[src/rtl/riscv_ctrl_pkg.sv]
// Shared definitions for the multi-cycle RISC-V control slice.
//   ctrl_state_t   : controller FSM states
//   OPCODE_OP      : R-type ALU opcode (0110011)
//   OPCODE_OP_IMM  : I-type ALU opcode (0010011)
//   PC_STEP        : sequential PC increment in bytes
//   is_legal_opcode: true for the opcodes this controller executes
package riscv_ctrl_pkg;

  typedef enum logic [2:0] {
    IDLE,
    FETCH,
    DECODE,
    EXECUTE,
    WRITEBACK,
    TRAP
  } ctrl_state_t;

  localparam logic [6:0]  OPCODE_OP     = 7'b0110011;
  localparam logic [6:0]  OPCODE_OP_IMM = 7'b0010011;
  localparam int unsigned PC_STEP       = 4;

  function automatic logic is_legal_opcode(input logic [6:0] op);
    return (op == OPCODE_OP) || (op == OPCODE_OP_IMM);
  endfunction

endpackage

[src/rtl/riscv_mc_ctrl_instret_counter.sv]
// Retired-instruction counter, only instantiated when RISCV_INSTRET_EN is
// defined.
//   clk   : clock, rising edge
//   rst   : asynchronous active-high reset, clears count
//   inc   : add one this cycle
//   count : 32-bit count, wraps at 2^32
module instret_counter (
  input  logic        clk,
  input  logic        rst,
  input  logic        inc,
  output logic [31:0] count
);

  always_ff @(posedge clk or posedge rst) begin
    if (rst) begin
      count <= '0;
    end else if (inc) begin
      count <= count + 32'd1;
    end
  end

endmodule

[src/rtl/riscv_mc_ctrl.sv]
// Multi-cycle RISC-V control FSM: IDLE -> FETCH -> DECODE -> EXECUTE ->
// WRITEBACK, with an absorbing TRAP on any opcode other than OP / OP-IMM.
// Optional macro RISCV_INSTRET_EN adds the retired-instruction counter;
// without it instret reads constant zero.
//   clk, rst       : clock / asynchronous active-high reset
//   run            : level enable for starting / continuing execution
//   imem_req/addr  : fetch request and address (address is pc)
//   imem_ack/rdata : fetch completion and instruction word
//   pc, ir         : program counter and latched instruction
//   alu_src        : 1 = immediate operand (valid EXECUTE..WRITEBACK)
//   rf_we, retire  : WRITEBACK strobes
//   busy, illegal  : activity status and sticky illegal-opcode flag
//   instret        : retired-instruction count
module riscv_mc_ctrl
  import riscv_ctrl_pkg::*;
#(
  parameter int unsigned      XLEN     = 32,
  parameter logic [XLEN-1:0]  RESET_PC = '0
) (
  input  logic            clk,
  input  logic            rst,
  input  logic            run,
  output logic            imem_req,
  output logic [XLEN-1:0] imem_addr,
  input  logic            imem_ack,
  input  logic [31:0]     imem_rdata,
  output logic [XLEN-1:0] pc,
  output logic [31:0]     ir,
  output logic            alu_src,
  output logic            rf_we,
  output logic            retire,
  output logic            busy,
  output logic            illegal,
  output logic [31:0]     instret
);

  ctrl_state_t state;

  assign imem_addr = pc;
  assign busy      = (state != IDLE) && (state != TRAP);

  // Strobes are registered and set on the transition into the state that
  // owns them, so each is high for exactly the cycles of that state.
  always_ff @(posedge clk or posedge rst) begin
    if (rst) begin
      state    <= IDLE;
      pc       <= RESET_PC;
      ir       <= '0;
      illegal  <= 1'b0;
      imem_req <= 1'b0;
      alu_src  <= 1'b0;
      rf_we    <= 1'b0;
      retire   <= 1'b0;
    end else begin
      case (state)
        IDLE: begin
          if (run) begin
            state    <= FETCH;
            imem_req <= 1'b1;
          end
        end
        FETCH: begin
          if (imem_ack) begin
            ir       <= imem_rdata;
            imem_req <= 1'b0;
            state    <= DECODE;
          end
        end
        DECODE: begin
          if (is_legal_opcode(ir[6:0])) begin
            state   <= EXECUTE;
            alu_src <= (ir[6:0] == OPCODE_OP_IMM);
          end else begin
            state   <= TRAP;
            illegal <= 1'b1;
          end
        end
        EXECUTE: begin
          state  <= WRITEBACK;
          rf_we  <= (ir[11:7] != 5'd0);
          retire <= 1'b1;
        end
        WRITEBACK: begin
          rf_we   <= 1'b0;
          retire  <= 1'b0;
          alu_src <= 1'b0;
          pc      <= pc + XLEN'(PC_STEP);
          if (run) begin
            state    <= FETCH;
            imem_req <= 1'b1;
          end else begin
            state <= IDLE;
          end
        end
        TRAP: begin
          state <= TRAP;
        end
        default: begin
          state    <= IDLE;
          imem_req <= 1'b0;
          alu_src  <= 1'b0;
          rf_we    <= 1'b0;
          retire   <= 1'b0;
        end
      endcase
    end
  end

`ifdef RISCV_INSTRET_EN
  instret_counter u_instret (
    .clk   (clk),
    .rst   (rst),
    .inc   (retire),
    .count (instret)
  );
`else
  assign instret = '0;
`endif

endmodule

[config.mk]
export PLATFORM = ihp-sg13g2
export DESIGN_NAME = riscv_mc_ctrl
export DESIGN_NICKNAME = d
export VERILOG_FILES = /design/src/rtl/riscv_ctrl_pkg.sv /design/src/rtl/riscv_mc_ctrl_instret_counter.sv /design/src/rtl/riscv_mc_ctrl.sv
export SDC_FILE = /design/constraint.sdc
export NUM_CORES = 1
export LEC_CHECK = 0
export ABC_AREA = 1
export BUFFER_PORTS_ARGS = -buffer_cell sg13g2_buf_2
export CAP_MARGIN = 15
export CORE_ASPECT_RATIO = 1.1
export CORE_MARGIN = 20
export CORE_UTILIZATION = 50
export DETAILED_ROUTE_END_ITERATION = 10
export GPL_TIMING_DRIVEN = 0
export PLACE_DENSITY_LB_ADDON = 0.12
export SETUP_SLACK_MARGIN = 0.05
export SYNTH_ARGS = -nofsm -noshare
export SYNTH_HDL_FRONTEND = slang
export SYNTH_SLANG_ARGS = --single-unit
[constraint.sdc]
create_clock -name clk -period 5.3 [get_ports clk]
set_input_delay 1.06 -clock clk [delete_from_list [all_inputs] [get_ports clk]]
set_output_delay 1.06 -clock clk [all_outputs]
set_load 0.03 [all_outputs]
== Word level (Yosys, flattened, before mapping) ==
Cells that the tools add are included.

* ROM bits: 0
* Memories: 0
* Bits in writable memories: 0
* Input bits: 36
* Latch bits: 0
* Output and inout port bits: 134
* Flip-flop bits (word level): 72

* Multipliers: 0
* $add $sub $neg: 1
* Bitwise gates (word level): 3
* Muxes and demuxes: 12
* $lt $le $gt $ge: 0
* Shift-type cells: 0
* Div/mod/pow operators: 0
* Equality and inequality tests: 12
* Reductions and logical operators: 14

{| class="wikitable"
|+ Operators with widths
! cell !! number
|-
| $add 32x3->32 const B || 1
|-
| $pmux 3 s6 || 1
|-
| $mux 3 || 3
|-
| $reduce_and 2->1 || 4
|-
| $reduce_or 4->1 || 2
|-
| $eq 7x5->1 const B || 1
|-
| $eq 7x6->1 const B || 1
|-
| $eq 3x2->1 const B || 2
|-
| $eq 3x3->1 const B || 2
|-
| $ne 2x2->1 const B || 3
|-
| $pmux 1 s2 || 3
|-
| $reduce_bool 5->1 || 1
|-
| $mux 1 || 4
|-
| $eq 3x1->1 const B || 1
|-
| $logic_not 3->1 || 1
|-
| $ne 3x3->1 const B || 1
|-
| $not 1->1 || 3
|-
| $pmux 1 s3 || 1
|-
| $reduce_and 3->1 || 1
|-
| $reduce_bool 3->1 || 1
|-
| $reduce_or 3->1 || 1
|-
| $ne 2x1->1 const B || 1
|-
| $reduce_or 2->1 || 1
|-
| $logic_and 1x1->1 || 1
|-
| $logic_or 1x1->1 || 1
|}

== Longest topological paths before layout ==
Gate-level depths: netlist of run 1.

* Depth after elaboration: 4
* Gate-level depth with buffers: 10

== Worst setup path after synthesis of run 1 ==
No wires, ideal clock.

* Path kind: reg-to-output
* Start point: reg state[0]
* End point: out busy
* Setup slack: 3.588 ns
* Cell stages (with the launch flop): 6
* Arrival: 0.652 ns
* Buffers on the path: 0
* Cell sequence: dfrbpq_1 inv_1 nor2_1 inv_1 nor2_1 a21oi_1

* Word-level cells in the longest chain between the ends: 2
* Elaborated cells on any way between the ends: 3

{| class="wikitable"
|+ RTL lines
! item !! RTL line !! source
|-
| from (decl) || riscv_mc_ctrl.sv:37 || <nowiki>ctrl_state_t state;</nowiki>
|-
| from (signal assigned) || riscv_mc_ctrl.sv:46 || <nowiki>state <= IDLE;</nowiki>
|-
| from (signal assigned) || riscv_mc_ctrl.sv:58 || <nowiki>state <= FETCH;</nowiki>
|-
| from (signal assigned) || riscv_mc_ctrl.sv:66 || <nowiki>state <= DECODE;</nowiki>
|-
| $ne 3x3->1 or $reduce_bool 3->1 (tied branches) || riscv_mc_ctrl.sv:40 || <nowiki>assign busy = (state != IDLE) && (state != TRAP);</nowiki>
|-
| $logic_and 1x1->1 * || riscv_mc_ctrl.sv:40 ||
|-
| to (decl) || riscv_mc_ctrl.sv:32 || <nowiki>output logic busy,</nowiki>
|}

Every way passes the cells marked *; elsewhere a longest branch is shown, timed or not.

== Worst setup path in the final report of run 1 ==
Ends and elaborated chain as after synthesis.

==> impl_metrics.tcl, run 1 <==
set metrics [dict create \
    die_w_um 143.8 \
    grt_start_max_net_pins 17 \
    status "finished with violations" \
    ir_drop_mv 1.529 \
    fin_tns_setup_ns 0 \
    fin_area_um2 7947 \
    slew-limit-headroom 0.8731 \
    rr_worst_depth 8 \
    drc 0 \
    antenna_found_initial 0 \
    ant_nets 0 \
    finish.utilization 0.6992 \
    drv_cap 0 \
    report.final.slew_viol_count 0 \
    area_delta_synth_final_pct 33.99 \
    wirelength_mm 12.28 \
    clk_latency_ns 0.33 \
    post_cts_resized 0 \
    end_kind "output pin" \
    antenna_cells 0 \
    cts_tree "built" \
    power_density_nw_per_um2 141.2 \
    via_per_inst 4.508 \
    worst_slew_pin_slew_ns 0.3182 \
    cts.path.max_buffers 2 \
    crit_type "register to output pin" \
    grt_use_total 0.07621 \
    drive_gt1_frac 0.3140 \
    crit_arrival_ns 1.15 \
    cts-root-buf "buf_4" \
    cts_sinks 70 \
    drv_fanout 1 \
    ff2ff_setup_slack_ns 3.89 \
    nets 563 \
    r2r-start "state[0]" \
    cp.required_ns 4.24 \
    endpoint "busy" \
    coreArea_um2 11370 \
    dp_hpwl_mm 10.29 \
    leakage_nw 261.7 \
    postPlaceCellArea_um2 7501 \
    die_h_um 154.2 \
    synth.distinct_cells 27 \
    crit_start "state[0]" \
    synthCells 325 \
    cts_made_buffers 17 \
    grt-ovfl-total 0 \
    dieArea_um2 22190 \
    cts_setup_buffers 0 \
    rsz0062_at_grt "false" \
    fin_crit_sh 0.4160 \
    seq_area_frac_synth 0.5782 \
    syn-cell-area_um2 5931 \
    reg2reg_to "ir[26]" \
    holdPathStages 1 \
    ys.flop_type "dfrbpq_1" \
    io_pins 170 \
    holdCritPathClass "register to register" \
    path_clk_slew_ns 0.03 \
    avgSynthCellArea_um2 18.25 \
    total_power_mw 1.122 \
    grt_pass1_vias 2630 \
    holdBufCountCts 0 \
    setup_viol 0 \
    drt-initial-drc-count 61 \
    violations "fanout limit" \
    drt_first_pass_iters 4 \
    wire_per_inst_um 22.95 \
    ys_ff_latch 70 \
    critPathMaxFanout 7 \
    fillerInstances 555 \
    yosys_warnings 1 \
    start_kind "register" \
    ctsHtreeMaxLevel 4 \
    gp_congestion 0.5666 \
    taps 0 \
    initial_core_util 0.5219 \
    hold_start "illegal" \
    route.vias.total 2412 \
    portBuffers 133 \
    skew_ns 0.003035 \
    seq_area_um2 3429 \
    layout_min_cycle_time_ns 2.205 \
    grt_pass1_wl_mm 18.35 \
    multi_input_area_um2 1849 \
    final_hold_viol_count 0 \
    rows 29 \
    fmax_mhz 453.5 \
]
## report_power, final
group | internal, mW | total, mW | switching [mW]
combinational | 0.0121 | 0.0393 | 0.0271
clock | 0.232 | 0.373 | 0.140
sequential | 0.711 | 0.711 | 0
total | 0.955 | 1.12 | 0.167
## stage by stage
| step | std cells | hold WS, ns | setup slack [ns] |
|---|---|---|---|
| finish | 535 | 0.2871 | 3.095 |
| global route | 535 | 0.3017 | 2.955 |
| CTS | 535 | 0.2928 | 3.085 |
| detailed placement | 508 | 0.2834 | 3.203 |
| global placement | 493 | 0.2757 | 2.342 |
| floorplan | 360 | 0.3500 | 2.811 |
## layout by cell type, fill, tap and decap left out
master    instances
nand2b_1          3
nor3_1            5
xnor2_1          12
nor4_1            4
buf_8            16
a21oi_1           7
nand2_1          25
nor2b_2           2
a21o_1            1
nand4_1           5
nor3_2            3
buf_2           136
and2_1            1
a21oi_2           1
buf_4             1
nor2b_1           9
xor2_1            9
o21ai_1           6
nand2_2           5
nand2b_2          1
nand3_1          10
tielo            36
inv_2             2
buf_1            81
nor2_1           18
inv_1            33
dfrbpq_1         70
mux2_1           32
nor2_2            1
## metal layers
layer | up-vias | GRT usage | routed length (µm)
Metal5 | - | 0 | 0
Metal4 | 0 | 0 | 15
Metal3 | 4 | 0.1100 | 4991
Metal2 | 989 | 0.2041 | 7273
Metal1 | 1419 | - | -
## logic make-up (layout without fill, tap and decap cells)
group	count (synthesis)	after routing	share of synthesized area
AO/OA/AOI/OAI	15	15	0.02447
XOR/XNOR	21	21	0.05139
buffers and inverters	94	269	0.1089
flip-flops	70	70	0.5782
multiplexers	32	32	0.09789
other	1	36	0.001224
AND/OR/NAND/NOR	92	92	0.1380
## worst min-delay path by stage
stage                                to  slack, ns
after global routing      imem_addr[31]       0.30
after detailed placement        illegal       0.28
after global placement          illegal       0.28
after CTS                       illegal       0.29
after floorplan                  retire       0.35
final                           illegal       0.29
## critical path, stage by stage, from the launching register on
cell      delay, ns
dfrbpq_1       0.26
inv_1          0.07
nor2_1         0.13
inv_1          0.07
nor2_1         0.11
a21oi_1        0.06
buf_2          0.13
## cell usage after synthesis (6+ instances only)
cell type	n	area [µm²]
o21ai_1	6	54.43
dfrbpq_1	70	3429
buf_1	66	479.0
nand3_1	10	90.72
a21oi_1	7	63.50
nand2_1	25	181.4
nor2_1	18	130.6
xnor2_1	12	174.2
nor2b_1	9	81.65
xor2_1	9	130.6
inv_1	23	125.2
mux2_1	32	580.6
## area by class of cell
class	count	share of cell area
plain buffers	69	0.06370
clock buffers	17	0.04932
clock inverters	10	0.006849
inverters	25	0.01758
multi-input cells	160	0.2326
flip-flops and latches	70	0.4315
tie cells	36	0.03288
repair buffers	148	0.1655
## registers in the layout, indices dropped and copies added, names as in the netlist
| signal | count |
|---|---|
| imem_req | 1 |
| imem_addr | 30 |
| ir | 32 |
| rf_we | 1 |
| retire | 1 |
| state | 3 |
| alu_src | 1 |
| illegal | 1 |
Power figures use the tool's default switching activity.
==> run 2, diff against run 1 <==
--- a/config.mk
+++ b/config.mk
@@ -5,12 +5,12 @@
 export SDC_FILE = /design/constraint.sdc
 export NUM_CORES = 1
 export LEC_CHECK = 0
-export ABC_AREA = 1
+export ABC_AREA = 0
 export BUFFER_PORTS_ARGS = -buffer_cell sg13g2_buf_2
 export CAP_MARGIN = 15
 export CORE_ASPECT_RATIO = 1.1
 export CORE_MARGIN = 20
-export CORE_UTILIZATION = 50
+export CORE_UTILIZATION = 43
 export DETAILED_ROUTE_END_ITERATION = 10
 export GPL_TIMING_DRIVEN = 0
 export PLACE_DENSITY_LB_ADDON = 0.12
==> constraint.sdc (replaced) <==
create_clock -name clk -period 2 [get_ports clk]
set_input_delay 0.4 -clock clk [delete_from_list [all_inputs] [get_ports clk]]
set_output_delay 0.4 -clock clk [all_outputs]
set_load 0.03 [all_outputs]
==> run 2 against run 1 <==
  * The flow still finishes with violations (fanout limit)
  * Sequential power rose to 3.8 times the previous value
  * Setup slack got worse by 2.7 ns
  * Via count fell by 2.2%
==> impl_metrics.tcl, run 2 <==
set metrics [dict create \
    cts.path.max_buffers 2 \
    swShare 0.2753 \
    synth.distinct_cells 27 \
    fin_crit_sh 0.7865 \
    io_pins 170 \
    slowest_delay_ns 0.40 \
    synth_comb_area_leader "simple AND/OR/NAND/NOR gates" \
    avgSynthCellArea_um2 19.71 \
    rows 31 \
    combPwrFrac 0.278 \
    cts_tree "built" \
    synthMostInstantiatedCell "buf_1" \
    cts_setup_buffers 0 \
    cp_top_family "simple AND/OR/NAND/NOR gates" \
    holdPathStages 2 \
    final_hold_viol_count 0 \
    holdBufCountCts 0 \
    nets 532 \
    start_kind "register" \
    portBuffers 133 \
    whs_ns 0.2569 \
    area_delta_synth_final_pct 34.79 \
    crit_chain "nand2_1, nor3_1, buf_1, buf_1, mux2_1" \
    setup_ws_ns 0.4270 \
    route.vias.total 2360 \
    grt_use_metal4 0 \
    syn-cell-area_um2 5793 \
    layout_min_cycle_time_ns 1.573 \
    grt_use_total 0.07195 \
    multi_input_area_um2 1782 \
    post_cts_resized 0 \
    fillerInstances 721 \
    violations "fanout limit" \
    ys_ff_latch 70 \
    dp_hpwl_mm 10.39 \
    coreArea_um2 12940 \
    ctsHtreeMaxLevel 4 \
    path_buf_inv 2 \
    die_h_um 161.7 \
    drt-initial-drc-count 74 \
    gp_congestion 0.5380 \
    yosys-top-cells-count "buf_1, dfrbpq_1, mux2_1" \
    ys.flop_type "dfrbpq_1" \
    clkPwrFrac 0.198 \
    crit_top_cell "buf_1" \
    postPlaceCellArea_um2 7363 \
    synthCells 294 \
    final_common_cell "buf_2" \
    die_w_um 150.7 \
    largest_reg_flops 32 \
    critPathMaxFanout 8 \
    seq_area_um2 3429 \
    path_clk_slew_ns 0.03 \
    synthMuxAreaShare 0.1034 \
    fin_tns_setup_ns 0 \
    crit_type "register to register" \
    grt_pass1_wl_mm 18.86 \
    grt_start_max_net_pins 17 \
    grtUsagemetal2 0.1921 \
    dp.cells 477 \
    end_kind "register" \
    yosys_warnings 1 \
    antenna_cells 0 \
    grt_pass1_vias 2619 \
    power_switching_mw 1.403 \
    drc 0 \
    yosysTopAreaCell "dfrbpq_1" \
    internal_power_mw 3.693 \
    busiest_layer "Metal2" \
    stdcell_count 504 \
    rr_worst_depth 5 \
    clk_latency_ns 0.33 \
    synth_top_area_frac 0.5919 \
    ir_drop_mv 11.80 \
    preCtsSetupSlack_ns 0.2547 \
    via_per_inst 4.683 \
    crit_arrival_ns 1.79 \
    seq_area_frac_synth 0.5919 \
    rsz0062_at_grt "false" \
    antenna_found_initial 0 \
    report.final.slew_viol_count 0 \
    cts_sinks 70 \
    ant_nets 0 \
    initial_core_util 0.4478 \
    synth_xor_area_frac 0.07516 \
    setup_viol 0 \
    p_seq_frac 0.525 \
    mostFrequentLayoutCells "buf_2, buf_1, dfrbpq_1" \
    leakage_nw 362.9 \
    worst_slew_pin_slew_ns 0.4703 \
    fin_area_um2 7809 \
    top_register "ir" \
    drt_first_pass_iters 4 \
    wire_per_inst_um 25.07 \
    dieArea_um2 24370 \
    fmax_mhz 635.7 \
    cts_made_buffers 17 \
    synth_compound_area_frac 0.01723 \
    cts-root-buf "buf_4" \
    cp.required_ns 2.21 \
    drv_cap 0 \
    worst-path-stages 5 \
    slew-limit-headroom 0.8124 \
    synthTopCellsByArea "dfrbpq_1, mux2_1, buf_1" \
    skew_ns 0.002346 \
    drv_fanout 1 \
    gr-usage-metal3 0.1047 \
    grt-ovfl-total 0 \
    power_density_nw_per_um2 652.6 \
    status "finished with violations" \
    synth-simple-area-share 0.1118 \
    critPathSlowestCell "nor3_1" \
    taps 0 \
    drive_gt1_frac 0.3095 \
    wirelength_mm 12.63 \
    holdCritPathClass "input pin to register" \
]
-- run 2: cell types whose count changed in the layout (fill, tap and decap cells not counted), sizes merged, moves of 3 or more --
cell / before / now
buf: 234 / 237
and2: 1 / 5
nand2: 30 / 16
xnor2: 12 / 19
inv: 35 / 18
nor3: 8 / 5
nor2: 19 / 12
and4: 0 / 5
a21oi: 8 / 4
nor2b: 11 / 3
-- run 2: cell families after synthesis --
logic type	count (synthesis)
flip-flops	70
other	1
buffers and inverters	80
XOR/XNOR	30
multiplexers	33
AO/OA/AOI/OAI	11
AND/OR/NAND/NOR	69
-- run 2: worst register-to-register path: stages (launching register included) --
cell	delay, ns
dfrbpq_1	0.26
nand2_1	0.12
nor3_1	0.40
buf_1	0.22
buf_1	0.24
mux2_1	0.21
-- run 2: metrics by stage --
step	util	power (mW)
4_1_cts	0.6036	5.141
6_report	0.6036	5.096
3_3_place_gp	0.5607	4.093
3_5_place_dp	0.5691	4.128
5_1_grt	0.6036	5.316
2_1_floorplan	-	3.597
-- run 2: power groups by stage --
stage                     Sequential, mW  Clock [mW]  Combinational [mW]
final                               2.67        1.01                1.42
after global routing                2.71        1.09                1.51
after CTS                           2.68        1.03                1.43
after detailed placement            2.70           0                1.43
after global placement              2.69           0                1.40
after floorplan                     3.03           0               0.571
-- run 2: worst paths after layout --
| kind | to | start | slack, ns |
|---|---|---|---|
| min | ir[15] | imem_rdata[15] | 0.26 |
| max in group asynchronous | ir[24] | rst | 0.96 |
| max | ir[27] | state[0] | 0.43 |
| max reg2reg | ir[27] | state[0] | 0.43 |
| min reg2reg | imem_addr[31] | imem_addr[31] | 0.29 |
| min in group asynchronous | imem_addr[27] | rst | 0.46 |
-- run 2: cell type report --
type / count / area share
inverters: 8 / 0.005809
clock inverters: 10 / 0.006970
multi-input cells: 143 / 0.2282
flip-flops and latches: 70 / 0.4391
tie cells: 36 / 0.03346
repair buffers: 148 / 0.1684
plain buffers: 72 / 0.06784
clock buffers: 17 / 0.05019
-- run 2: per-layer routing --
layer | routed length (µm) | share of wire
Metal2 | 7504 | 0.59
Metal3 | 5086 | 0.40
Metal4 | 43 | 0.0034
Metal5 | 0 | 0
==> run 3, diff against run 2 <==
--- a/config.mk
+++ b/config.mk
@@ -5,12 +5,12 @@
 export SDC_FILE = /design/constraint.sdc
 export NUM_CORES = 1
 export LEC_CHECK = 0
-export ABC_AREA = 0
+export ABC_AREA = 1
 export BUFFER_PORTS_ARGS = -buffer_cell sg13g2_buf_2
 export CAP_MARGIN = 15
 export CORE_ASPECT_RATIO = 1.1
 export CORE_MARGIN = 20
-export CORE_UTILIZATION = 43
+export CORE_UTILIZATION = 48
 export DETAILED_ROUTE_END_ITERATION = 10
 export GPL_TIMING_DRIVEN = 0
 export PLACE_DENSITY_LB_ADDON = 0.12
==> constraint.sdc (replaced) <==
create_clock -name clk -period 1.5 [get_ports clk]
set_input_delay 0.3 -clock clk [delete_from_list [all_inputs] [get_ports clk]]
set_output_delay 0.3 -clock clk [all_outputs]
set_load 0.03 [all_outputs]
==> run 3 against run 2 <==
  * The run still ends with fanout limit unresolved
  * Sequential power down 6%
  * Combinational power decreased by 90%
  * Register-to-register slack worse by 0.25 ns
  * Cell count is 7.1% higher
  * Total power fell by 22%
  * Clock power rose by 33%
  * Clock-buffer cell count stayed put
  * Cell area increased by 2.5%
  * Global-route usage rose by 0.35 points
  * Via count increased by 6.7%
==> impl_metrics.tcl, run 3 (same netlist as run 1, synthesis figures left out) <==
set metrics [dict create \
    status "finished with violations" \
    violations "fanout limit" \
    ctsHtreeMaxLevel 4 \
    wire_per_inst_um 23.45 \
    drv_cap 0 \
    start_kind "register" \
    finish.utilization 0.6685 \
    dieArea_um2 22860 \
    crit_start "state[0]" \
    slowest_delay_ns 0.23 \
    gp_congestion 0.5596 \
    crit_arrival_ns 1.05 \
    report.final.slew_viol_count 0 \
    whs_ns 0.1563 \
    total_power_mw 3.986 \
    drt-initial-drc-count 107 \
    cts.path.max_buffers 2 \
    rr_worst_depth 9 \
    rsz0062_at_grt "true" \
    antenna_cells 0 \
    drv_fanout 1 \
    grt_pass1_vias 2611 \
    final_hold_viol_count 0 \
    nets 568 \
    holdPathStages 2 \
    layout_min_cycle_time_ns 1.346 \
    fmax_mhz 743.1 \
    ant_nets 0 \
    grt_pass1_wl_mm 18.56 \
    via_per_inst 4.661 \
    critPathSlowestCell "dfrbpq_2" \
    largest_reg_flops 32 \
    rows 30 \
    dp.cells 508 \
    stdcell_count 540 \
    r2r-start "imem_addr[11]" \
    drive_gt1_frac 0.3222 \
    setup_viol 0 \
    critPathMaxFanout 7 \
    die_w_um 146.0 \
    path_clk_slew_ns 0.03 \
    fin_tns_setup_ns 0 \
    clk_latency_ns 0.33 \
    hold_start "imem_rdata[16]" \
    antenna_found_initial 0 \
    leakage_nw 299.1 \
    wirelength_mm 12.66 \
    taps 0 \
    cp_top_family "buffers and inverters" \
    slew-limit-headroom 0.8815 \
    portBuffers 133 \
    power_density_nw_per_um2 497.9 \
    ir_drop_mv 6.031 \
    cts_made_buffers 17 \
    drt_first_pass_iters 4 \
    grt_use_total 0.07543 \
    crit_top_cell "inv_1" \
    top_register "ir" \
    final_common_cell "buf_2" \
    cp.required_ns 1.20 \
    holdCritPathClass "input pin to register" \
    postPlaceCellArea_um2 7503 \
    setup_ws_ns 0.1544 \
    area_delta_synth_final_pct 34.96 \
    crit_type "register to output pin" \
    end_kind "output pin" \
    route.vias.total 2517 \
    cts_sinks 70 \
    drc 0 \
    grt-ovfl-total 0 \
    worst_slew_pin_slew_ns 0.2971 \
    mostFrequentLayoutCells "buf_2, buf_1, dfrbpq_1" \
    path_buf_inv 3 \
    grt_start_max_net_pins 17 \
    fin_crit_sh 0.8971 \
    initial_core_util 0.4953 \
    cts_tree "built" \
    skew_ns 0.006260 \
    fin_area_um2 8005 \
    dp_hpwl_mm 10.46 \
    cts-root-buf "buf_4" \
    coreArea_um2 11980 \
    worst-path-stages 6 \
    io_pins 170 \
    crit_chain "inv_1, nor2_2, inv_1, nor2_1, a21oi_1, buf_2" \
    die_h_um 156.6 \
    preCtsSetupSlack_ns 0.05918 \
]
[run 3: cell types whose count changed in the layout (fill, tap and decap cells not counted), sizes merged, moves of 5 or more]
cell	before	now
nor2	12	19
xnor2	19	12
nand2	16	30
and4	5	0
nor2b	3	11
inv	18	35
[run 3: repair_timing]
action                     4_1_cts  5_1_grt
hold buffers                     0        0
gates cloned                     0        0
pin swaps                        0        3
setup endpoints to repair        9       31
resized for setup                1        3
setup buffers                    0        5
[run 3: power breakdown]
| part | switching, mW | total (mW) | internal (mW) |
|---|---|---|---|
| logic | 0.0954 | 0.138 | 0.0428 |
| clock network | 0.514 | 1.34 | 0.823 |
| registers | 0 | 2.51 | 2.51 |
[run 3: final cells by class]
type                       instances  area [µm²]
tie                               36       261.3
clock buffer                      17       391.9
timing repair buffer             153        1355
buffer                            69       506.2
clock inverter                    10       54.43
sequential                        70        3431
inverter                          25       141.5
fill                             603        3970
multi-input combinational        160        1863
[run 3: final timing paths]
check / to / slack (ns)
hold / removal: ir[16] / 0.16
setup / recovery: busy / 0.15
min in group asynchronous: imem_addr[5] / 0.36
hold reg to reg: illegal / 0.28
setup reg to reg: imem_addr[22] / 0.18
max in group asynchronous: imem_addr[6] / 0.58
[run 3: routing by layer]
metal	track usage	up-vias	routed length, µm
Metal3	0.1071	16	4930
Metal2	0.2089	1068	7650
Metal1	-	1433	-
Metal4	0	0	81
Metal5	0	-	0
